Note: the PDK is modified. The flow below ran on ASAP7 with modified .lib files, in which the cells' delays, pin capacitances and power were randomly rescaled. The results are therefore not those of the original ASAP7. The other PDK files (.lef, .gds, wire RC) are unchanged.

## config.mk

```make
export PLATFORM = asap7
export DESIGN_NAME = vga_timing_gen_flat
export DESIGN_NICKNAME = d
export VERILOG_FILES = /design/src/rtl/vga_timing_gen_if.sv /design/src/rtl/vga_timing_gen.sv /design/src/flat_wrapper.sv
export SDC_FILE = /design/constraint.sdc
export NUM_CORES = 1
export LEC_CHECK = 0
export BUFFER_PORTS_ARGS = -buffer_cell BUFx2_ASAP7_75t_R
export CAP_MARGIN = 40
export CORE_MARGIN = 1
export CORE_UTILIZATION = 45
export CORNER = TC
export DETAILED_ROUTE_END_ITERATION = 8
export GPL_TIMING_DRIVEN = 0
export PLACE_DENSITY = 0.71
export SLEW_MARGIN = 15
export SYNTH_ARGS = -nofsm -noshare
export SYNTH_HDL_FRONTEND = slang
export SYNTH_SLANG_ARGS = --single-unit
export TC_NLDM_LIB_FILES = /design/modified/asap7sc7p5t_AO_RVT_TT_nldm_211120.lib /design/modified/asap7sc7p5t_INVBUF_RVT_TT_nldm_220122.lib /design/modified/asap7sc7p5t_OA_RVT_TT_nldm_211120.lib /design/modified/asap7sc7p5t_SIMPLE_RVT_TT_nldm_211120.lib /design/modified/asap7sc7p5t_SEQ_RVT_TT_nldm_220123.lib
export TNS_END_PERCENT = 50
```

## constraint.sdc

```tcl
# times in ps, capacitances in fF
create_clock -name clk -period 260 [get_ports clk]
set_input_delay 52 -clock clk [delete_from_list [all_inputs] [get_ports clk]]
set_output_delay 52 -clock clk [all_outputs]
set_load 2 [all_outputs]
```

## src/rtl/vga_timing_gen_if.sv

```systemverilog
// Raster timing bundle between the timing generator and the video pipeline that consumes it.
// The generator sits on the master side. It owns every timing output and takes pix_ce/resync from the slave.
interface vga_timing_gen_if #(
   parameter int COUNT_W = 10,
   parameter int LINE_W  = 11,
   parameter int FRAME_W = 11
);
   // pix_ce is a one-clock advance qualifier with no back-pressure. The generator consumes
   // every cycle in which it is high. resync has the same single-cycle meaning.
   logic               pix_ce;
   logic               resync;
   logic [COUNT_W-1:0] hCount;
   logic [COUNT_W-1:0] vCount;
   logic               visible;
   logic               hFront;
   logic               hSync;
   logic               hBack;
   logic               vFront;
   logic               vSync;
   logic               vBack;
   logic               hsync_pin;
   logic               vsync_pin;
   logic               line_start;
   logic               frame_start;
   logic [LINE_W-1:0]  lines;
   logic [FRAME_W-1:0] frames;

   modport master (
      input  pix_ce, resync,
      output hCount, vCount, visible, hFront, hSync, hBack, vFront, vSync, vBack,
             hsync_pin, vsync_pin, line_start, frame_start, lines, frames
   );

   modport slave (
      output pix_ce, resync,
      input  hCount, vCount, visible, hFront, hSync, hBack, vFront, vSync, vBack,
             hsync_pin, vsync_pin, line_start, frame_start, lines, frames
   );
endinterface

```

## src/rtl/vga_timing_gen.sv

```systemverilog
// Parametrised raster timing generator. It steps one pixel per pix_ce and registers every output.
// Flags are decoded from the next counter value, so they line up with the counters shown in the same cycle.
module vga_timing_gen #(
   parameter int H_VISIBLE = 640,
   parameter int H_FRONT   = 16,
   parameter int H_SYNC    = 96,
   parameter int H_BACK    = 48,
   parameter int V_VISIBLE = 480,
   parameter int V_FRONT   = 10,
   parameter int V_SYNC    = 2,
   parameter int V_BACK    = 33,
   parameter bit HSYNC_POL = 1'b0,
   parameter bit VSYNC_POL = 1'b0,
   parameter int COUNT_W   = 10,
   parameter int LINE_W    = 11,
   parameter int FRAME_W   = 11
) (
   input  logic             clk,
   input  logic             reset,
   vga_timing_gen_if.master tim
);

   localparam int H_TOTAL = H_VISIBLE + H_FRONT + H_SYNC + H_BACK;
   localparam int V_TOTAL = V_VISIBLE + V_FRONT + V_SYNC + V_BACK;
   localparam logic [COUNT_W-1:0] H_LAST = COUNT_W'(H_TOTAL - 1);
   localparam logic [COUNT_W-1:0] V_LAST = COUNT_W'(V_TOTAL - 1);

   // Returns {front, sync, back}. The comparisons are done in int so that a phase ending at the
   // total cannot overflow COUNT_W. A zero-length phase gives an empty range and never asserts.
   function automatic logic [2:0] phaseOf(input int pos, input int vis, input int front,
                                          input int sync, input int back);
      logic [2:0] f;
      f[2] = (pos >= vis) && (pos < vis + front);
      f[1] = (pos >= vis + front) && (pos < vis + front + sync);
      f[0] = (pos >= vis + front + sync) && (pos < vis + front + sync + back);
      return f;
   endfunction

   logic [COUNT_W-1:0] hCountQ, vCountQ, hNext, vNext;
   logic [LINE_W-1:0]  linesQ, linesNext;
   logic [FRAME_W-1:0] framesQ, framesNext;
   logic               lineStartNext, frameStartNext;
   logic               visibleQ;
   logic [2:0]         hPhaseQ, vPhaseQ, hPhaseNext, vPhaseNext;
   logic               hsyncPinQ, vsyncPinQ, lineStartQ, frameStartQ;

   always_comb begin
      hNext          = hCountQ;
      vNext          = vCountQ;
      linesNext      = linesQ;
      framesNext     = framesQ;
      lineStartNext  = 1'b0;
      frameStartNext = 1'b0;
      if (tim.resync) begin
         // Restart the raster but keep the line and frame statistics.
         hNext          = '0;
         vNext          = '0;
         lineStartNext  = 1'b1;
         frameStartNext = 1'b1;
      end else if (tim.pix_ce) begin
         if (hCountQ == H_LAST) begin
            hNext         = '0;
            linesNext     = linesQ + LINE_W'(1);
            lineStartNext = 1'b1;
            if (vCountQ == V_LAST) begin
               vNext          = '0;
               framesNext     = framesQ + FRAME_W'(1);
               frameStartNext = 1'b1;
            end else begin
               vNext = vCountQ + COUNT_W'(1);
            end
         end else begin
            hNext = hCountQ + COUNT_W'(1);
         end
      end
   end

   always_comb begin
      hPhaseNext = phaseOf(int'(hNext), H_VISIBLE, H_FRONT, H_SYNC, H_BACK);
      vPhaseNext = phaseOf(int'(vNext), V_VISIBLE, V_FRONT, V_SYNC, V_BACK);
   end

   always_ff @(posedge clk) begin
      if (reset) begin
         hCountQ     <= '0;
         vCountQ     <= '0;
         visibleQ    <= 1'b1;
         hPhaseQ     <= '0;
         vPhaseQ     <= '0;
         hsyncPinQ   <= ~HSYNC_POL;
         vsyncPinQ   <= ~VSYNC_POL;
         lineStartQ  <= 1'b0;
         frameStartQ <= 1'b0;
         linesQ      <= '0;
         framesQ     <= '0;
      end else begin
         hCountQ     <= hNext;
         vCountQ     <= vNext;
         visibleQ    <= (int'(hNext) < H_VISIBLE) && (int'(vNext) < V_VISIBLE);
         hPhaseQ     <= hPhaseNext;
         vPhaseQ     <= vPhaseNext;
         hsyncPinQ   <= hPhaseNext[1] ? HSYNC_POL : ~HSYNC_POL;
         vsyncPinQ   <= vPhaseNext[1] ? VSYNC_POL : ~VSYNC_POL;
         lineStartQ  <= lineStartNext;
         frameStartQ <= frameStartNext;
         linesQ      <= linesNext;
         framesQ     <= framesNext;
      end
   end

   assign tim.hCount      = hCountQ;
   assign tim.vCount      = vCountQ;
   assign tim.visible     = visibleQ;
   assign tim.hFront      = hPhaseQ[2];
   assign tim.hSync       = hPhaseQ[1];
   assign tim.hBack       = hPhaseQ[0];
   assign tim.vFront      = vPhaseQ[2];
   assign tim.vSync       = vPhaseQ[1];
   assign tim.vBack       = vPhaseQ[0];
   assign tim.hsync_pin   = hsyncPinQ;
   assign tim.vsync_pin   = vsyncPinQ;
   assign tim.line_start  = lineStartQ;
   assign tim.frame_start = frameStartQ;
   assign tim.lines       = linesQ;
   assign tim.frames      = framesQ;

endmodule

```

## src/flat_wrapper.sv

```systemverilog
// flat-port wrapper written by rule: the top's interface ports become plain ports
module vga_timing_gen_flat 
#(
   parameter int H_VISIBLE = 640,
   parameter int H_FRONT   = 16,
   parameter int H_SYNC    = 96,
   parameter int H_BACK    = 48,
   parameter int V_VISIBLE = 480,
   parameter int V_FRONT   = 10,
   parameter int V_SYNC    = 2,
   parameter int V_BACK    = 33,
   parameter bit HSYNC_POL = 1'b0,
   parameter bit VSYNC_POL = 1'b0,
   parameter int COUNT_W   = 10,
   parameter int LINE_W    = 11,
   parameter int FRAME_W   = 11
)
  (clk, reset, tim_pix_ce, tim_resync, tim_hCount, tim_vCount, tim_visible, tim_hFront, tim_hSync, tim_hBack, tim_vFront, tim_vSync, tim_vBack, tim_hsync_pin, tim_vsync_pin, tim_line_start, tim_frame_start, tim_lines, tim_frames);
  vga_timing_gen_if #(.COUNT_W(COUNT_W), .LINE_W(LINE_W), .FRAME_W(FRAME_W)) tim_i ();
  input  logic clk;
  input  logic reset;
  input wire logic [$bits(tim_i.pix_ce)-1:0] tim_pix_ce;
  input wire logic [$bits(tim_i.resync)-1:0] tim_resync;
  output wire logic [$bits(tim_i.hCount)-1:0] tim_hCount;
  output wire logic [$bits(tim_i.vCount)-1:0] tim_vCount;
  output wire logic [$bits(tim_i.visible)-1:0] tim_visible;
  output wire logic [$bits(tim_i.hFront)-1:0] tim_hFront;
  output wire logic [$bits(tim_i.hSync)-1:0] tim_hSync;
  output wire logic [$bits(tim_i.hBack)-1:0] tim_hBack;
  output wire logic [$bits(tim_i.vFront)-1:0] tim_vFront;
  output wire logic [$bits(tim_i.vSync)-1:0] tim_vSync;
  output wire logic [$bits(tim_i.vBack)-1:0] tim_vBack;
  output wire logic [$bits(tim_i.hsync_pin)-1:0] tim_hsync_pin;
  output wire logic [$bits(tim_i.vsync_pin)-1:0] tim_vsync_pin;
  output wire logic [$bits(tim_i.line_start)-1:0] tim_line_start;
  output wire logic [$bits(tim_i.frame_start)-1:0] tim_frame_start;
  output wire logic [$bits(tim_i.lines)-1:0] tim_lines;
  output wire logic [$bits(tim_i.frames)-1:0] tim_frames;
  assign tim_i.pix_ce = tim_pix_ce;
  assign tim_i.resync = tim_resync;
  assign tim_hCount = tim_i.hCount;
  assign tim_vCount = tim_i.vCount;
  assign tim_visible = tim_i.visible;
  assign tim_hFront = tim_i.hFront;
  assign tim_hSync = tim_i.hSync;
  assign tim_hBack = tim_i.hBack;
  assign tim_vFront = tim_i.vFront;
  assign tim_vSync = tim_i.vSync;
  assign tim_vBack = tim_i.vBack;
  assign tim_hsync_pin = tim_i.hsync_pin;
  assign tim_vsync_pin = tim_i.vsync_pin;
  assign tim_line_start = tim_i.line_start;
  assign tim_frame_start = tim_i.frame_start;
  assign tim_lines = tim_i.lines;
  assign tim_frames = tim_i.frames;
  vga_timing_gen #(.H_VISIBLE(H_VISIBLE), .H_FRONT(H_FRONT), .H_SYNC(H_SYNC), .H_BACK(H_BACK), .V_VISIBLE(V_VISIBLE), .V_FRONT(V_FRONT), .V_SYNC(V_SYNC), .V_BACK(V_BACK), .HSYNC_POL(HSYNC_POL), .VSYNC_POL(VSYNC_POL), .COUNT_W(COUNT_W), .LINE_W(LINE_W), .FRAME_W(FRAME_W)) u_core (.clk(clk), .reset(reset), .tim(tim_i));
endmodule
```

## asap7_excerpts/config.mk

```make
# From asap7/config.mk (excerpt)
# The design's config.mk overrides what is set with ?=.
export DONT_USE_CELLS          = *x1p*_ASAP7* *xp*_ASAP7*
export DONT_USE_CELLS          += SDF* ICG*
export PLACE_DENSITY ?= 0.60
export MIN_ROUTING_LAYER       ?= M2
export MIN_CLK_ROUTING_LAYER   ?= M4
export MAX_ROUTING_LAYER       ?= M7
```

## asap7_excerpts/tech.lef

```lef
# From asap7/lef/asap7_tech_1x_201209.lef (excerpt)
LAYER M1
  TYPE ROUTING ;
  DIRECTION VERTICAL ;
  PITCH 0.036 ;
  WIDTH 0.018 ;
END M1
LAYER M2
  TYPE ROUTING ;
  DIRECTION HORIZONTAL ;
  WIDTH 0.018 ;
  PITCH 0.045 0.036 ;
END M2
LAYER M3
  TYPE ROUTING ;
  DIRECTION VERTICAL ;
  PITCH 0.036 ;
  WIDTH 0.018 ;
END M3
LAYER M4
  TYPE ROUTING ;
  DIRECTION HORIZONTAL ;
  PITCH 0.048 ;
  WIDTH 0.024 ;
END M4
LAYER M5
  TYPE ROUTING ;
  DIRECTION VERTICAL ;
  PITCH 0.048 ;
  WIDTH 0.024 ;
END M5
LAYER M6
  TYPE ROUTING ;
  DIRECTION HORIZONTAL ;
  PITCH 0.064 ;
  WIDTH 0.032 ;
END M6
LAYER M7
  TYPE ROUTING ;
  DIRECTION VERTICAL ;
  PITCH 0.064 ;
  WIDTH 0.032 ;
  TYPE ROUTING ;
  DIRECTION VERTICAL ;
END M7
# From asap7/lef/asap7sc7p5t_28_R_1x_220121a.lef (excerpt)
SITE asap7sc7p5t
  CLASS CORE ;
  SIZE 0.054 BY 0.270 ;
END asap7sc7p5t
```

## asap7_excerpts/setRC.tcl

```tcl
# From asap7/setRC.tcl (excerpt)
# kohm/um and fF/um, for estimates until the routed wires are extracted.
set_layer_rc -layer M2 -resistance 4.62311E-02 -capacitance 1.84542E-01
set_layer_rc -layer M3 -resistance 3.63251E-02 -capacitance 1.53955E-01
set_layer_rc -layer M4 -resistance 2.03083E-02 -capacitance 1.89434E-01
set_layer_rc -layer M5 -resistance 1.93005E-02 -capacitance 1.71593E-01
set_layer_rc -layer M6 -resistance 1.18619E-02 -capacitance 1.76146E-01
set_layer_rc -layer M7 -resistance 1.25311E-02 -capacitance 1.47030E-01
set_wire_rc -signal -resistance 3.23151E-02 -capacitance 1.73323E-01
set_wire_rc -clock -resistance 5.13971E-02 -capacitance 1.44549E-01
```

## asap7_excerpts/modified/cells.lib

```liberty
/* Modified .lib (not the original ASAP7 values) */
/* Excerpt of the modified library that the flow read. Cells: for some kinds of gate, the type with
   the most instances after synthesis of run 1. Some cells of the worst setup path after synthesis
   of run 1 are included. Delay tables are given for some arcs of that path, cut to the rows and
   columns near its slews and loads. Where several tables fit an arc's edges, the slowest sets its
   delay; tables that set no delay on this path are left out. The other tables are samples, cut to
   their first index points. Units and nominal conditions, the same in each file, are given once.
   Everything else is left out. */
/* /design/modified/asap7sc7p5t_AO_RVT_TT_nldm_211120.lib (modified) */
library (asap7sc7p5t_AO_RVT_TT_nldm_211120) {
  delay_model : table_lookup;
  capacitive_load_unit (1,ff);
  leakage_power_unit : "1pW";
  time_unit : "1ps";
  voltage_unit : "1V";
  nom_voltage : 0.7;
  lu_table_template (delay_template_7x7_x1) {
    variable_1 : input_net_transition;
    variable_2 : total_output_net_capacitance;
  }
  cell (AO21x1_ASAP7_75t_R) {
    area : 0.08748;
    leakage_power () {
      value : 122.546;
    }
    pin (Y) {
      direction : output;
      function : "(A1 * A2) + (B)";
      timing () {
        related_pin : "A1";
        timing_sense : positive_unate;
        timing_type : combinational;
        cell_rise (delay_template_7x7_x1) {
          index_1 ("5, 10");
          index_2 ("0.72, 1.44");
          values ( \
            "11.9482, 14.2934", \
            "12.7422, 15.0862" \
          );
        }
      }
    }
    pin (A1) {
      direction : input;
      capacitance : 0.606067;
      rise_capacitance : 0.606067;
      fall_capacitance : 0.596752;
    }
    pin (A2) {
      direction : input;
      capacitance : 0.621322;
      rise_capacitance : 0.621322;
      fall_capacitance : 0.620875;
    }
    pin (B) {
      direction : input;
      capacitance : 0.622103;
      rise_capacitance : 0.615316;
      fall_capacitance : 0.622103;
    }
  }
}
/* /design/modified/asap7sc7p5t_INVBUF_RVT_TT_nldm_220122.lib (modified) */
library (asap7sc7p5t_INVBUF_RVT_TT_nldm_211120) {
  lu_table_template (delay_template_7x7_x1) {
    variable_1 : input_net_transition;
    variable_2 : total_output_net_capacitance;
  }
  power_lut_template (power_template_7x7_x1) {
    variable_1 : input_transition_time;
    variable_2 : total_output_net_capacitance;
  }
  cell (BUFx2_ASAP7_75t_R) {
    area : 0.0729;
    leakage_power () {
      value : 236.017;
    }
    pin (Y) {
      direction : output;
      function : "A";
    }
    pin (A) {
      direction : input;
      capacitance : 0.438109;
      rise_capacitance : 0.438109;
      fall_capacitance : 0.438069;
    }
  }
  cell (BUFx3_ASAP7_75t_R) {
    area : 0.08748;
    pin (Y) {
      direction : output;
      function : "A";
      timing () {
        related_pin : "A";
        timing_sense : positive_unate;
        timing_type : combinational;
        cell_fall (delay_template_7x7_x1) {
          index_1 ("10, 20, 40");
          index_2 ("2.88, 5.76, 11.52");
          values ( \
            "11.3115, 13.378, 17.0479", \
            "13.33, 15.385, 18.9619", \
            "16.8067, 18.9298, 22.6134" \
          );
        }
      }
    }
    pin (A) {
      direction : input;
      capacitance : 0.516264;
      rise_capacitance : 0.516264;
      fall_capacitance : 0.516244;
    }
  }
  cell (INVx1_ASAP7_75t_R) {
    area : 0.04374;
    leakage_power () {
      value : 92.0858;
    }
    pin (Y) {
      direction : output;
      function : "!A";
      internal_power () {
        related_pin : "A";
        rise_power (power_template_7x7_x1) {
          index_1 ("5, 10");
          index_2 ("0.72, 1.44, 2.88");
          values ( \
            "0.0790244, 0.0810921, 0.0824889", \
            "0.075554, 0.0775047, 0.0781021" \
          );
        }
      }
    }
    pin (A) {
      direction : input;
      capacitance : 0.489743;
      rise_capacitance : 0.489743;
      fall_capacitance : 0.489521;
    }
  }
  cell (INVx2_ASAP7_75t_R) {
    area : 0.05832;
    pin (Y) {
      direction : output;
      function : "!A";
      timing () {
        related_pin : "A";
        timing_sense : negative_unate;
        timing_type : combinational;
        cell_fall (delay_template_7x7_x1) {
          index_1 ("20, 40");
          index_2 ("1.44, 2.88, 5.76");
          values ( \
            "6.90846, 9.34373, 13.0368", \
            "9.07186, 12.4378, 17.4467" \
          );
        }
      }
    }
    pin (A) {
      direction : input;
      capacitance : 0.94232;
      rise_capacitance : 0.94232;
      fall_capacitance : 0.941372;
    }
  }
}
/* /design/modified/asap7sc7p5t_OA_RVT_TT_nldm_211120.lib (modified) */
library (asap7sc7p5t_OA_RVT_TT_nldm_211120) {
  lu_table_template (delay_template_7x7_x1) {
    variable_1 : input_net_transition;
    variable_2 : total_output_net_capacitance;
  }
  cell (OA21x2_ASAP7_75t_R) {
    area : 0.10206;
    leakage_power () {
      value : 188.491;
    }
    pin (Y) {
      direction : output;
      function : "(A1 * B) + (A2 * B)";
    }
    pin (A1) {
      direction : input;
      capacitance : 0.515856;
      rise_capacitance : 0.508845;
      fall_capacitance : 0.515856;
    }
    pin (A2) {
      direction : input;
      capacitance : 0.543949;
      rise_capacitance : 0.543049;
      fall_capacitance : 0.543949;
    }
    pin (B) {
      direction : input;
      capacitance : 0.532568;
      rise_capacitance : 0.532568;
      fall_capacitance : 0.525553;
    }
  }
  cell (OAI21x1_ASAP7_75t_R) {
    area : 0.11664;
    pin (Y) {
      direction : output;
      function : "(!A1 * !A2) + (!B)";
      timing () {
        related_pin : "B";
        timing_sense : negative_unate;
        timing_type : combinational;
        when : "(!A1 * A2)";
        cell_rise (delay_template_7x7_x1) {
          index_1 ("10, 20, 40");
          index_2 ("0.72, 1.44");
          values ( \
            "6.15805, 7.47255", \
            "8.14892, 9.94397", \
            "10.84, 13.3973" \
          );
        }
      }
    }
    pin (A1) {
      direction : input;
      capacitance : 1.03453;
      rise_capacitance : 1.03453;
      fall_capacitance : 1.02026;
    }
    pin (A2) {
      direction : input;
      capacitance : 0.885822;
      rise_capacitance : 0.885822;
      fall_capacitance : 0.885752;
    }
    pin (B) {
      direction : input;
      capacitance : 1.16314;
      rise_capacitance : 1.16115;
      fall_capacitance : 1.16314;
    }
  }
}
/* /design/modified/asap7sc7p5t_SIMPLE_RVT_TT_nldm_211120.lib (modified) */
library (asap7sc7p5t_SIMPLE_RVT_TT_nldm_211120) {
  lu_table_template (delay_template_7x7_x1) {
    variable_1 : input_net_transition;
    variable_2 : total_output_net_capacitance;
  }
  power_lut_template (power_template_7x7_x1) {
    variable_1 : input_transition_time;
    variable_2 : total_output_net_capacitance;
  }
  cell (AND2x2_ASAP7_75t_R) {
    area : 0.08748;
    leakage_power () {
      value : 181.241;
    }
    pin (Y) {
      direction : output;
      function : "(A * B)";
      timing () {
        related_pin : "A";
        timing_sense : positive_unate;
        timing_type : combinational;
        cell_rise (delay_template_7x7_x1) {
          index_1 ("5, 10");
          index_2 ("1.44, 2.88, 5.76");
          values ( \
            "12.3616, 14.6411, 18.6014", \
            "13.1322, 15.4048, 19.3804" \
          );
        }
      }
    }
    pin (A) {
      direction : input;
      capacitance : 0.410827;
      rise_capacitance : 0.410827;
      fall_capacitance : 0.399588;
    }
    pin (B) {
      direction : input;
      capacitance : 0.447374;
      rise_capacitance : 0.447121;
      fall_capacitance : 0.447374;
    }
  }
  cell (NAND2x1_ASAP7_75t_R) {
    area : 0.08748;
    leakage_power () {
      value : 178.822;
    }
    pin (Y) {
      direction : output;
      function : "(!A) + (!B)";
      timing () {
        related_pin : "A";
        timing_sense : negative_unate;
        timing_type : combinational;
        cell_rise (delay_template_7x7_x1) {
          index_1 ("5, 10");
          index_2 ("0.72, 1.44, 2.88");
          values ( \
            "5.60363, 7.2043, 10.3263", \
            "6.52995, 8.18316, 11.2947" \
          );
        }
      }
    }
    pin (A) {
      direction : input;
      capacitance : 0.901067;
      rise_capacitance : 0.901067;
      fall_capacitance : 0.868114;
    }
    pin (B) {
      direction : input;
      capacitance : 0.901201;
      rise_capacitance : 0.899847;
      fall_capacitance : 0.901201;
    }
  }
  cell (NOR2x1_ASAP7_75t_R) {
    area : 0.08748;
    leakage_power () {
      value : 143.61;
    }
    pin (Y) {
      direction : output;
      function : "(!A * !B)";
      timing () {
        related_pin : "A";
        timing_sense : negative_unate;
        timing_type : combinational;
        cell_rise (delay_template_7x7_x1) {
          index_1 ("5, 10");
          index_2 ("0.72, 1.44, 2.88");
          values ( \
            "9.4011, 12.243, 17.8417", \
            "10.9242, 13.7885, 19.4163" \
          );
        }
      }
    }
    pin (A) {
      direction : input;
      capacitance : 0.951292;
      rise_capacitance : 0.915556;
      fall_capacitance : 0.951292;
    }
    pin (B) {
      direction : input;
      capacitance : 0.966321;
      rise_capacitance : 0.966321;
      fall_capacitance : 0.963974;
    }
  }
  cell (OR3x1_ASAP7_75t_R) {
    area : 0.08748;
    leakage_power () {
      value : 109.653;
    }
    pin (Y) {
      direction : output;
      function : "(A) + (B) + (C)";
    }
    pin (A) {
      direction : input;
      capacitance : 0.526443;
      rise_capacitance : 0.526443;
      fall_capacitance : 0.524577;
    }
    pin (B) {
      direction : input;
      capacitance : 0.492225;
      rise_capacitance : 0.482151;
      fall_capacitance : 0.492225;
    }
    pin (C) {
      direction : input;
      capacitance : 0.49248;
      rise_capacitance : 0.481466;
      fall_capacitance : 0.49248;
    }
  }
  cell (OR4x1_ASAP7_75t_R) {
    area : 0.10206;
    pin (Y) {
      direction : output;
      function : "(A) + (B) + (C) + (D)";
      timing () {
        related_pin : "D";
        timing_sense : positive_unate;
        timing_type : combinational;
        cell_fall (delay_template_7x7_x1) {
          index_1 ("5, 10");
          index_2 ("0.72, 1.44, 2.88");
          values ( \
            "26.0385, 28.9288, 33.614", \
            "26.7561, 29.6374, 34.3219" \
          );
        }
      }
    }
    pin (A) {
      direction : input;
      capacitance : 0.530596;
      rise_capacitance : 0.530596;
      fall_capacitance : 0.527323;
    }
    pin (B) {
      direction : input;
      capacitance : 0.491151;
      rise_capacitance : 0.481556;
      fall_capacitance : 0.491151;
    }
    pin (C) {
      direction : input;
      capacitance : 0.487522;
      rise_capacitance : 0.477956;
      fall_capacitance : 0.487522;
    }
    pin (D) {
      direction : input;
      capacitance : 0.504836;
      rise_capacitance : 0.493765;
      fall_capacitance : 0.504836;
    }
  }
  cell (OR5x1_ASAP7_75t_R) {
    area : 0.11664;
    pin (Y) {
      direction : output;
      function : "(A) + (B) + (C) + (D) + (E)";
      timing () {
        related_pin : "E";
        timing_sense : positive_unate;
        timing_type : combinational;
        cell_fall (delay_template_7x7_x1) {
          index_1 ("10, 20, 40, 80");
          index_2 ("0.72, 1.44");
          values ( \
            "33.0364, 36.2462", \
            "34.3745, 37.588", \
            "36.6682, 39.8915", \
            "40.1097, 43.3926" \
          );
        }
      }
    }
    pin (A) {
      direction : input;
      capacitance : 0.459828;
      rise_capacitance : 0.459828;
      fall_capacitance : 0.458614;
    }
    pin (B) {
      direction : input;
      capacitance : 0.418004;
      rise_capacitance : 0.407759;
      fall_capacitance : 0.418004;
    }
    pin (C) {
      direction : input;
      capacitance : 0.416525;
      rise_capacitance : 0.405987;
      fall_capacitance : 0.416525;
    }
    pin (D) {
      direction : input;
      capacitance : 0.417086;
      rise_capacitance : 0.406766;
      fall_capacitance : 0.417086;
    }
    pin (E) {
      direction : input;
      capacitance : 0.45029;
      rise_capacitance : 0.439223;
      fall_capacitance : 0.45029;
    }
  }
  cell (XNOR2x2_ASAP7_75t_R) {
    area : 0.16038;
    leakage_power () {
      value : 338.248;
    }
    pin (Y) {
      direction : output;
      function : "(A * B) + (!A * !B)";
      timing () {
        related_pin : "A";
        timing_sense : positive_unate;
        timing_type : combinational;
        when : "B";
        cell_rise (delay_template_7x7_x1) {
          index_1 ("5, 10");
          index_2 ("1.44, 2.88");
          values ( \
            "13.4065, 15.669", \
            "14.1133, 16.3756" \
          );
        }
      }
      internal_power () {
        related_pin : "B";
        when : "!A";
        rise_power (power_template_7x7_x1) {
          index_1 ("5, 10, 20");
          index_2 ("1.44, 2.88");
          values ( \
            "0.401547, 0.407974", \
            "0.3983, 0.404461", \
            "0.39352, 0.39968" \
          );
        }
      }
    }
    pin (A) {
      direction : input;
      capacitance : 0.807304;
      rise_capacitance : 0.803766;
      fall_capacitance : 0.807304;
    }
    pin (B) {
      direction : input;
      capacitance : 0.780489;
      rise_capacitance : 0.780489;
      fall_capacitance : 0.693689;
    }
  }
}
/* /design/modified/asap7sc7p5t_SEQ_RVT_TT_nldm_220123.lib (modified) */
library (asap7sc7p5t_SEQ_RVT_TT_nldm_220123) {
  lu_table_template (delay_template_7x7) {
    variable_1 : input_net_transition;
    variable_2 : total_output_net_capacitance;
  }
  power_lut_template (passive_power_template_7x1) {
    variable_1 : input_transition_time;
  }
  cell (DFFHQNx1_ASAP7_75t_R) {
    area : 0.2916;
    leakage_power () {
      value : 282.577;
    }
    pin (QN) {
      direction : output;
      function : "IQN";
      timing () {
        related_pin : "CLK";
        timing_sense : non_unate;
        timing_type : rising_edge;
        cell_rise (delay_template_7x7) {
          index_1 ("5, 10");
          index_2 ("2.88, 5.76, 11.52");
          values ( \
            "57.9041, 70.8124, 93.7381", \
            "59.585, 72.4916, 95.4173" \
          );
        }
      }
    }
    pin (CLK) {
      direction : input;
      capacitance : 0.555441;
      rise_capacitance : 0.555126;
      fall_capacitance : 0.555441;
      internal_power () {
        when : "(!D * !QN)";
        fall_power (passive_power_template_7x1) {
          index_1 ("5, 10");
          values ( \
            "0.332825, 0.330835" \
          );
        }
      }
    }
    pin (D) {
      direction : input;
      capacitance : 0.653822;
      rise_capacitance : 0.653822;
      fall_capacitance : 0.650176;
    }
    ff (IQN,IQNN) {
      clocked_on : "CLK";
      next_state : "!D";
    }
  }
}
```

# results with the modified .lib
; ---- Use of the excerpt's cells after synthesis of run 1
[synth_cell_usage]
columns = lib_cell, n, area_um2
row1 = INVx1, 56, 2.449
row2 = DFFHQNx1, 53, 15.455
row3 = AND2x2, 24, 2.100
row4 = XNOR2x2, 19, 3.047
row5 = NOR2x1, 19, 1.662
row6 = OR3x1, 18, 1.575
row7 = BUFx2, 18, 1.312
row8 = OR5x1, 11, 1.283
row9 = NAND2x1, 11, 0.962
row10 = OR4x1, 9, 0.919
row11 = OA21x2, 7, 0.714
row12 = OAI21x1, 6, 0.700
row13 = AO21x1, 6, 0.525
row14 = BUFx3, 3, 0.262
row15 = INVx2, 2, 0.117
row16 = types not in the excerpt (16), 77, 9.725
row17 = all cells, 339, 42.807

; ---- Cell delays on the worst setup path before layout of run 1
; OpenSTA, ideal clock, no wires.
[synth_path_start]
kind = register -> register
launch_clock_arrival_ps = 0.0
[synth_arcs]
columns = lib_cell, arc, edge_in_out, input_transition_ps, output_load_fF, arc_delay_ps
row1 = DFFHQNx1, CLK to QN, rise to rise, 0.0, 3.21, 57.7
row2 = INVx2, A to Y, rise to fall, 38.7, 2.88, 12.2
row3 = OR5x1, D to Y, fall to fall, 13.4, 0.52, 32.1
row4 = BUFx3, A to Y, fall to fall, 10.4, 6.03, 13.6
row5 = OR5x1, D to Y, fall to fall, 9.9, 2.77, 40.5
row6 = OR5x1, E to Y, fall to fall, 21.8, 0.52, 33.7
row7 = BUFx3, A to Y, fall to fall, 10.4, 3.99, 12.2
row8 = OR4x1, D to Y, fall to fall, 7.5, 1.16, 28.2
row9 = OAI21x1, B to Y, fall to rise, 12.2, 0.65, 6.5
[synth_path_end]
arrival_ps = 236.7
t_required_ps = 240.3
setup_slack_ps = 3.6

# results with the modified .lib
==> out/metrics.csv, run 1 <==
metric;value;unit
area_growth;17.20;%
path_cells;INVx2 -> OR5x1 -> BUFx3 -> OR5x1 -> OR5x1 -> BUFx3 -> OAI21x1 -> OA211x2 -> BUFx3;
detail_route.wl_per_cell;1.718;um
design_area;50.17;sq um
grt_start_max_net_pins;16;
ys.flop_type;DFFHQNx1;
grt_pass1_wl;1315;um
syn-num-nets;343;
synth_top_cell_by_area;DFFHQNx1;
setup_viol;0;
path_buf_inv;4;
core;91.85;sq um
grt-ovfl-total;0;
yosys-top-cells-area;DFFHQNx1 (36%), XNOR2x2 (7.1%), INVx1 (5.7%);
avgSynthCellArea;0.1263;sq um
drt_pre_antenna_iters;2;
diodes;0;
peakVddDrop;2823;uV
min_period;255.9;ps
critical_path.top_delay_family;simple AND/OR/NAND/NOR gates;
synthCells;339;
p_per_area;5148;nW/um^2
first_iter_violations;56;
end_kind;flop;
viasPerCell;6.642;
finClkSkew;3.926;ps
synth_seq_cells;53;
p_clk_frac;0.405;
synth-async-reset-ratio;0;
cts_root_buffer;BUFx2;
placementRows;35;
hpwl;632.1;um
holdBufCountCts;0;
synth_xor_area_frac;0.07119;
power_leakage;70.21;nW
tritoncts;done;
max_freq;3.907;GHz
clock_latency;32;ps
die_area;138.1;sq um
yosys.area_share.simple;0.3297;
synth_top_area_share;0.3610;
worst_pin_slew;55.60;ps
grt_pass1_vias;2917;
min_path_type;in -> reg;
critical_path_class;reg -> reg;
cts_made_buffers;5;
synth.distinct_cells;31;
placed_area;48.86;sq um
yosys_warnings;1;
cts_buffer_depth;2;
ioPinCount;57;
rsz0062_at_grt;no;
drc_errors;0;
power;0.2583;mW
layout-drive-gt1-share;0.4289;
die_h;11.75;um
slew_violations;0;
ant_nets;0;
start_util;0.4660;
worstPathMaxFanout;10;
n_fill_cell;492;
grtUsageTotal;0.07219;
fin_hold_ws;33.38;ps
synth_fa_ha_area_frac;0;
die_w;11.75;um
p_switching;0.09246;mW
synth_compound_area_frac;0.1359;
io_buffers;55;
drv_cap;0;
synth_most_common_cell;INVx1;
routed_wl;821;um
p_int;0.1657;mW
pwr-share-seq;0.540;
finalCritPeriodShare;0.9843;
relSlewSlack;0.8263;
synth_comb_area_leader;simple AND/OR/NAND/NOR gates;
vias;3175;
switching_share;0.3580;
power_frac_comb;0.055;
htreeDepth;2;
cts.clk_slew.worst_paths;29;ps
ys_seq_area_frac;0.3610;
cp-start-kind;flop;
status;completed;
cpPeakStageDelay;62;ps
globalplace.congestion;0.5516;
ys_top_cells_by_count;INVx1 (56), DFFHQNx1 (53), AND2x2 (24);
synth_area;42.81;sq um
worst_ep_arrival_time;278;ps
crit_required;282;ps
finalHoldViolCount;0;
numClockSinks;53;
fin_nets;411;
critPathSlowestCell;DFFHQNx1;
layout by cell type (no fill, tap or decap), drive strengths merged, types with 6 or more instances in the layout:
master  netlist  layout
OR4           9       9
AND4          9       9
AND2         24      24
AND5         11      11
OR5          11      11
AND3         16      16
AO21          6       6
OA31          6       6
OR3          18      18
INV          59      61
NAND2        11      11
OAI21         6       6
OA21          7       7
NOR2         19      19
OR2          12      12
BUF          22      89
DFFHQN       53      53
XNOR2        19      19
per-stage QoR:
stage	util	setup TNS [ps]	setup WS, ps	std cells
2_1_floorplan	-	0	3.620	339
3_3_place_gp	0.5319	-3.700	-2.586	464
3_5_place_dp	0.5319	-6.538	-3.223	464
4_1_cts	0.5405	-4.475	-3.307	472
5_1_grt	0.5462	0	1.305	478
6_report	0.5462	0	4.081	478
worst paths after layout:
check,from,cells after the start,slack [ps],to
max reg2reg,u_core.tim.hCount[5],9,4,u_core.tim.lines[9]
min,reset,3,33,u_core.tim.lines[10]
min reg2reg,u_core.tim.frames[5],1,50,u_core.tim.frames[5]
max,u_core.tim.hCount[5],9,4,u_core.tim.lines[9]
worst reg2reg max path: cells and delay by family, from the launching register on:
| family | cells | stage delay, ps |
|---|---|---|
| AO/OA/AOI/OAI | 2 | 30 |
| AND/OR/NAND/NOR | 3 | 108 |
| flip-flops | 1 | 62 |
| buffers and inverters | 4 | 46 |
cell families (layout without fill, tap and decap cells):
| group | Yosys count | count (layout) |
|---|---|---|
| XOR/XNOR | 19 | 19 |
| buffers and inverters | 81 | 150 |
| flip-flops | 53 | 53 |
| AO/OA/AOI/OAI | 40 | 40 |
| AND/OR/NAND/NOR | 146 | 146 |
final cells by class:
| cell class | instances | area, sq um | share of cell area |
|---|---|---|---|
| buffer | 22 | 1.720 | 0.03429 |
| inverter | 59 | 2.654 | 0.05289 |
| multi-input combinational | 205 | 23.11 | 0.4606 |
| timing repair buffer | 61 | 4.534 | 0.09038 |
| clock inverter | 2 | 0.1750 | 0.003487 |
| tap | 70 | 2.041 | 0.04069 |
| sequential | 53 | 15.45 | 0.3080 |
| clock buffer | 6 | 0.4811 | 0.009590 |
metal layers:
layer	share of wire	GRT usage	routed length, um	vias up
M1	-	-	-	1272
M2	0.41	0.1694	338	1703
M3	0.47	0.1402	386	163
M4	0.082	0.02280	67	37
M5	0.035	0.02027	29	0
M6	0	0	0	0
M7	0	0	0	-
power groups by stage:
| stage | registers [mW] | clock network (mW) | logic (mW) |
|---|---|---|---|
| 2_1_floorplan | 0.146 | 0 | 0.0101 |
| 3_3_place_gp | 0.146 | 0 | 0.0137 |
| 3_5_place_dp | 0.146 | 0 | 0.0136 |
| 4_1_cts | 0.140 | 0.108 | 0.0138 |
| 5_1_grt | 0.139 | 0.113 | 0.0149 |
| 6_report | 0.139 | 0.105 | 0.0141 |
state kept, by name, indices dropped and copies added, names as in the netlist, 3 cells and up:
| register | cells |
|---|---|
| u_core.tim.vCount | 10 |
| u_core.vPhaseQ | 3 |
| u_core.tim.lines | 11 |
| u_core.hPhaseQ | 3 |
| u_core.tim.frames | 11 |
| u_core.tim.hCount | 10 |
timing repair:
item                                    4_1_cts  5_1_grt
endpoints found under the setup margin       10        8
setup buffers                                 0        6
pin swaps                                     2        1
resized for setup                             1        0
Power figures use the tool's default switching activity.
==> run 2, diff against run 1 <==
--- a/config.mk
+++ b/config.mk
@@ -5,6 +5,7 @@
 export SDC_FILE = /design/constraint.sdc
 export NUM_CORES = 1
 export LEC_CHECK = 0
+export ABC_AREA = 1
 export BUFFER_PORTS_ARGS = -buffer_cell BUFx2_ASAP7_75t_R
 export CAP_MARGIN = 40
 export CORE_MARGIN = 1
@@ -12,7 +13,8 @@
 export CORNER = TC
 export DETAILED_ROUTE_END_ITERATION = 8
 export GPL_TIMING_DRIVEN = 0
-export PLACE_DENSITY = 0.71
+export PLACE_DENSITY = 0.7
+export SETUP_SLACK_MARGIN = 5.0
 export SLEW_MARGIN = 15
 export SYNTH_ARGS = -nofsm -noshare
 export SYNTH_HDL_FRONTEND = slang
# results with the modified .lib
==> out/metrics.csv, run 2 <==
metric;value;unit;change
path_cells;NOR2x2 -> NAND3x2 -> NOR2x1 -> NAND3x1 -> NAND2x1 -> NAND2x1 -> INVx1 -> NAND3x1 -> INVx1 -> NAND2x1 -> NAND3x1 -> INVx2;;
io_buffers;55;;unchanged
final_cell_mix;INVx1 (109), NAND2x1 (92), BUFx2 (70);;
finalCritPeriodShare;0.9022;;-0.08209
critical_path.top_delay_family;simple AND/OR/NAND/NOR gates;;
drc_errors;0;;unchanged
htreeDepth;2;;unchanged
critical_path_class;reg -> reg;;
hpwl;732.9;um;+16%
critPathSlowestCell;DFFHQNx1;;
status;completed;;
finClkSkew;5.002;ps;+1.076 ps
avgSynthCellArea;0.1114;sq um;-12%
detail_route.wl_per_cell;1.513;um;-12%
use_m3;0.1430;;+0.002808
ant_nets;0;;unchanged
r2r_end;u_core.vPhaseQ[2];;
placed_area;56.79;sq um;+16%
cts_made_buffers;5;;unchanged
r2r-start;u_core.tim.hCount[2];;
ioPinCount;57;;unchanged
min_path_cells;3;;unchanged
grt-ovfl-total;0;;unchanged
rsz0062_at_grt;no;;
cpPeakStageDelay;74;ps;+12 ps
yosys_warnings;1;;unchanged
tritoncts;done;;
power_leakage;83.02;nW;+18%
synth_top_cell_by_area;DFFHQNx1;;
r2r_slack;25;ps;+21 ps
diodes;0;;unchanged
cts_root_buffer;BUFx2;;
synth_seq_cells;53;;unchanged
die_w;12.60;um;+7.2%
top_usage_layer;M2;;
min_period;234.6;ps;-21.34 ps
viasPerCell;5.831;;-12%
vias;3458;;+8.9%
design_area;57.69;sq um;+15%
cts_buffer_depth;2;;unchanged
relSlewSlack;0.8405;;+0.01427
synth.distinct_cells;27;;-13%
use_m2;0.1562;;-0.01324
layout_commonest_cell;INVx1;;
setup_viol;0;;unchanged
holdBufCountCts;0;;unchanged
synth_area;50.56;sq um;+18%
ys_top_cells_by_count;INVx1 (109), NAND2x1 (92), DFFHQNx1 (53);;
die_area;158.8;sq um;+15%
start_util;0.4680;;+0.001978
first_iter_violations;44;;-21%
fin_nets;520;;+27%
setup_tns;0;ps;unchanged
synth-async-reset-ratio;0;;unchanged
ys_seq_area_frac;0.3057;;-0.05538
cts.clk_slew.worst_paths;34;ps;+5 ps
hold_start;tim_pix_ce;;
layout-drive-gt1-share;0.2515;;-0.1775
final.setup.worst_slack;25.43;ps;+21.34 ps
numClockSinks;53;;unchanged
placementRows;38;;+8.6%
path_buf_inv;3;;-1
grt_pass1_wl;1479;um;+12%
synthCells;454;;+34%
min_to;u_core.tim.hCount[1];;
peakVddDrop;2148;uV;-24%
grt_start_max_net_pins;18;;+2
core;108.0;sq um;+18%
ys.flop_type;DFFHQNx1;;
area_growth;14.10;%;
grt_pass1_vias;3269;;+12%
worst_ep_arrival_time;258;ps;-19 ps
clock_latency;35;ps;+3 ps
worstPathMaxFanout;6;;-4
synth_top_area_share;0.3057;;-0.05538
end_kind;flop;;
die_h;12.60;um;+7.2%
cp-start-kind;flop;;
preCtsSetupSlack;29.16;ps;+32.38 ps
syn-num-nets;458;;+34%
worst_pin_slew;51.03;ps;-4.566 ps
routed_wl;897;um;+9.3%
crit_required;284;ps;+2 ps
r2r_cells;12;;+3
synth_most_common_cell;INVx1;;
yosys-top-cells-area;DFFHQNx1 (31%), NAND2x1 (16%), NAND3x1 (13%);;
min_path_type;in -> reg;;
globalplace.congestion;0.5289;;-4.1%
p_per_area;4721;nW/um^2;-8.3%
post-cts-setup-buffers;0;;unchanged
drt_pre_antenna_iters;5;;+3
slew_violations;0;;unchanged
instances_no_fill;593;;+24%
finalHoldViolCount;0;;unchanged
max_freq;4.263;GHz;+9.1%
dp_cells;585;;+26%
cts.repair.resized;0;;-1
grtUsagem4;0.02318;;+0.0003752
grtUsageTotal;0.07018;;-0.002013
post-route-util;0.5340;;-0.01218
drv_cap;0;;unchanged
==> run 2: cell types whose count changed after synthesis, moves of 10 or more <==
cell	change
NAND2x1	+81
AND5x1	-11
INVx1	+53
AND2x2	-17
XNOR2x2	-19
OR5x1	-10
INVx2	+15
XOR2x2	+11
NAND3x1	+38
AOI21x1	+11
==> run 2: layout make-up <==
cell class | instances | area, sq um
well taps | 76 | 2.216
plain buffers | 12 | 0.9623
multi-input cells | 257 | 27.91
fillers | 579 | 50.34
inverters | 132 | 6.240
clock buffers | 5 | 0.3645
repair buffers | 55 | 4.010
clock inverters | 3 | 0.5395
flip-flops and latches | 53 | 15.45
==> run 2: layer usage <==
metal / routed length, um / up-vias
M1: - / 1464
M2: 370 / 1807
M3: 438 / 150
M4: 61 / 37
M5: 27 / 0
M6: 0 / 0
M7: 0 / -
==> run 2: how the worst max path moves through the flow <==
stage                          from                   end  cells past startpoint
6_report       u_core.tim.hCount[2]     u_core.vPhaseQ[2]                     12
5_1_grt        u_core.tim.hCount[2]     u_core.vPhaseQ[2]                     12
2_1_floorplan  u_core.tim.hCount[2]  u_core.tim.hsync_pin                     11
4_1_cts        u_core.tim.hCount[2]     u_core.vPhaseQ[2]                     12
3_5_place_dp   u_core.tim.hCount[2]    u_core.tim.visible                     10
3_3_place_gp   u_core.tim.hCount[2]    u_core.tim.visible                     10
==> run 2: cells by family after synthesis <==
kind of cell    Yosys count  share of synthesized area
simple gates            209                     0.4377
compound gates           37                    0.07930
xor+xnor                 11                    0.03489
buf+inv                 144                     0.1424
flops                    53                     0.3057
==> run 2: metrics by stage <==
stage                     total power [mW]  hold slack (ps)
after floorplan                     0.1591            48.96
after global placement              0.1632            50.81
after detailed placement            0.1633            51.75
after CTS                           0.2744            25.13
after global routing                0.2832            21.93
final                               0.2724            24.87
==> run 2: worst register-to-register path: stages (launching register included) <==
cell and delay, ps:
DFFHQNx1 74, NOR2x2 28, NAND3x2 17, NOR2x1 25, NAND3x1 15, NAND2x1 8, NAND2x1 9, INVx1 10
NAND3x1 11, INVx1 8, NAND2x1 7, NAND3x1 6, INVx2 5
==> run 2: power by group <==
| group | switching (mW) | internal, mW |
|---|---|---|
| Combinational | 0.0131 | 0.00421 |
| Clock | 0.0953 | 0.0202 |
| Sequential | 0.000406 | 0.139 |
==> run 3, diff against run 2 <==
--- a/config.mk
+++ b/config.mk
@@ -8,6 +8,7 @@
 export ABC_AREA = 1
 export BUFFER_PORTS_ARGS = -buffer_cell BUFx2_ASAP7_75t_R
 export CAP_MARGIN = 40
+export CORE_ASPECT_RATIO = 0.6
 export CORE_MARGIN = 1
 export CORE_UTILIZATION = 45
 export CORNER = TC
# results with the modified .lib
==> out/metrics.csv, run 3 (synthesized netlist as in run 2, its figures left out) <==
metric;value;unit;change
tritoncts;done;;
critical_path_class;reg -> reg;;
power_frac_comb;0.061;;-0.003
routed_wl;949;um;+5.8%
switching_share;0.3683;;-0.03140
start_util;0.4587;;-0.009286
grt_pass1_wl;1533;um;+3.7%
path_cells;NOR2x2 -> NAND3x2 -> NOR2x1 -> NAND3x1 -> NAND2x1 -> NAND2x1 -> INVx1 -> NAND3x1 -> AOI21x1 -> AOI21x1;;
htreeDepth;2;;unchanged
final.setup.worst_slack;31.63;ps;+6.203 ps
ant_nets;0;;unchanged
design_area;57.40;sq um;-0.51%
cpPeakStageDelay;69;ps;-5 ps
cts.repair.resized;0;;unchanged
numClockSinks;53;;unchanged
grtUsageTotal;0.07470;;+0.004521
drc_errors;0;;unchanged
crit_required;281;ps;-3 ps
cp-start-kind;flop;;
grtUsagem4;0.02876;;+0.005586
slew_violations;0;;unchanged
vias;3523;;+1.9%
max_freq;4.379;GHz;+2.7%
pwr-share-seq;0.495;;-0.017
setup_viol;0;;unchanged
worst_pin_slew;49.41;ps;-1.621 ps
critPathSlowestCell;DFFHQNx1;;
worstPathMaxFanout;6;;unchanged
min_path_type;in -> reg;;
layout-drive-gt1-share;0.2515;;unchanged
ioPinCount;57;;unchanged
post-cts-setup-buffers;0;;unchanged
io_buffers;55;;unchanged
placed_area;56.32;sq um;-0.82%
p_int;0.1792;mW;+9.7%
clock_latency;33;ps;-2 ps
peakVddDrop;2373;uV;+11%
post-route-util;0.5208;;-0.01324
grt_start_max_net_pins;17;;-1
core;110.2;sq um;+2.0%
cts_made_buffers;5;;unchanged
layout_commonest_cell;INVx1;;
first_iter_violations;75;;+70%
viasPerCell;6.106;;+4.7%
grt-ovfl-total;0;;unchanged
drv_cap;0;;unchanged
rsz0062_at_grt;no;;
n_fill_cell;608;;+5.0%
cts.clk_slew.worst_paths;19;ps;-15 ps
power_leakage;83.39;nW;+0.45%
grt_pass1_vias;3272;;+0.092%
use_m3;0.1251;;-0.01784
seqCellArea;15.45;sq um;unchanged
die_w;15.68;um;+24%
multi_input_area;27.91;sq um;unchanged
preCtsSetupSlack;28.58;ps;-0.5805 ps
path_buf_inv;1;;-2
relSlewSlack;0.8456;;+0.005065
top_usage_layer;M2;;
placementRows;30;;-21%
detail_route.wl_per_cell;1.645;um;+8.7%
p_switching;0.1045;mW;-4.0%
hpwl;792.6;um;+8.1%
cts_root_buffer;BUFx4;;
status;completed;;
setup_tns;0;ps;unchanged
min_period;228.4;ps;-6.203 ps
die_h;10.21;um;-19%
finalHoldViolCount;0;;unchanged
cts_buffer_depth;2;;unchanged
finalCritPeriodShare;0.8784;;-0.02386
end_kind;flop;;
final_cell_mix;INVx1 (109), NAND2x1 (92), BUFx2 (65);;
die_area;160.1;sq um;+0.87%
critical_path.top_delay_family;simple AND/OR/NAND/NOR gates;;
globalplace.congestion;0.5649;;+6.8%
diodes;0;;unchanged
drt_pre_antenna_iters;4;;-1
fin_nets;520;;unchanged
holdBufCountCts;0;;unchanged
area_growth;13.52;%;
worst_ep_arrival_time;250;ps;-9 ps
use_m2;0.1953;;+0.03914
finClkSkew;3.028;ps;-1.974 ps
p_per_area;4944;nW/um^2;+4.7%
p_clk_frac;0.444;;+0.020
==> run 3: cell type report <==
type / instances / area share
tap: 60 / 0.03048
multi-input combinational: 257 / 0.4862
clock buffer: 6 / 0.01092
sequential: 53 / 0.2692
clock inverter: 2 / 0.007874
inverter: 132 / 0.1087
buffer: 12 / 0.01676
timing repair buffer: 55 / 0.06985
==> run 3: power groups by stage <==
stage | clock network [mW] | logic (mW) | registers (mW)
4_1_cts | 0.128 | 0.0174 | 0.141
5_1_grt | 0.134 | 0.0183 | 0.140
2_1_floorplan | 0 | 0.0134 | 0.146
6_report | 0.126 | 0.0173 | 0.140
3_5_place_dp | 0 | 0.0174 | 0.146
3_3_place_gp | 0 | 0.0173 | 0.146
==> run 3: path summary, 6_finish.rpt <==
| check | startpoint | endpoint | slack (ps) | cells past startpoint |
|---|---|---|---|---|
| setup / recovery | u_core.tim.hCount[2] | u_core.tim.visible | 32 | 10 |
| hold / removal | tim_pix_ce | u_core.tim.hCount[1] | 33 | 3 |
| hold reg to reg | u_core.tim.frames[6] | u_core.tim.frames[6] | 51 | 1 |
| setup reg to reg | u_core.tim.hCount[2] | u_core.tim.visible | 32 | 10 |
==> run 3: layer usage <==
layer	vias to the layer above	routed length (um)
M1	1463	-
M2	1847	441
M3	179	372
M4	34	111
M5	0	24
M6	0	0
M7	-	0
==> run 3: worst reg2reg max path: stages, from the launching register on <==
cell and delay [ps]:
DFFHQNx1 69, NOR2x2 27, NAND3x2 17, NOR2x1 25, NAND3x1 16, NAND2x1 8, NAND2x1 9, INVx1 10
NAND3x1 12, AOI21x1 13, AOI21x1 12
==> run 3: through the flow <==
stage / power [mW] / hold WS (ps) / instances
floorplan: 0.1591 / 48.96 / 454
global placement: 0.1631 / 50.80 / 569
detailed placement: 0.1631 / 51.45 / 569
CTS: 0.2862 / 32.53 / 577
global route: 0.2928 / 32.43 / 577
finish: 0.2838 / 32.89 / 577
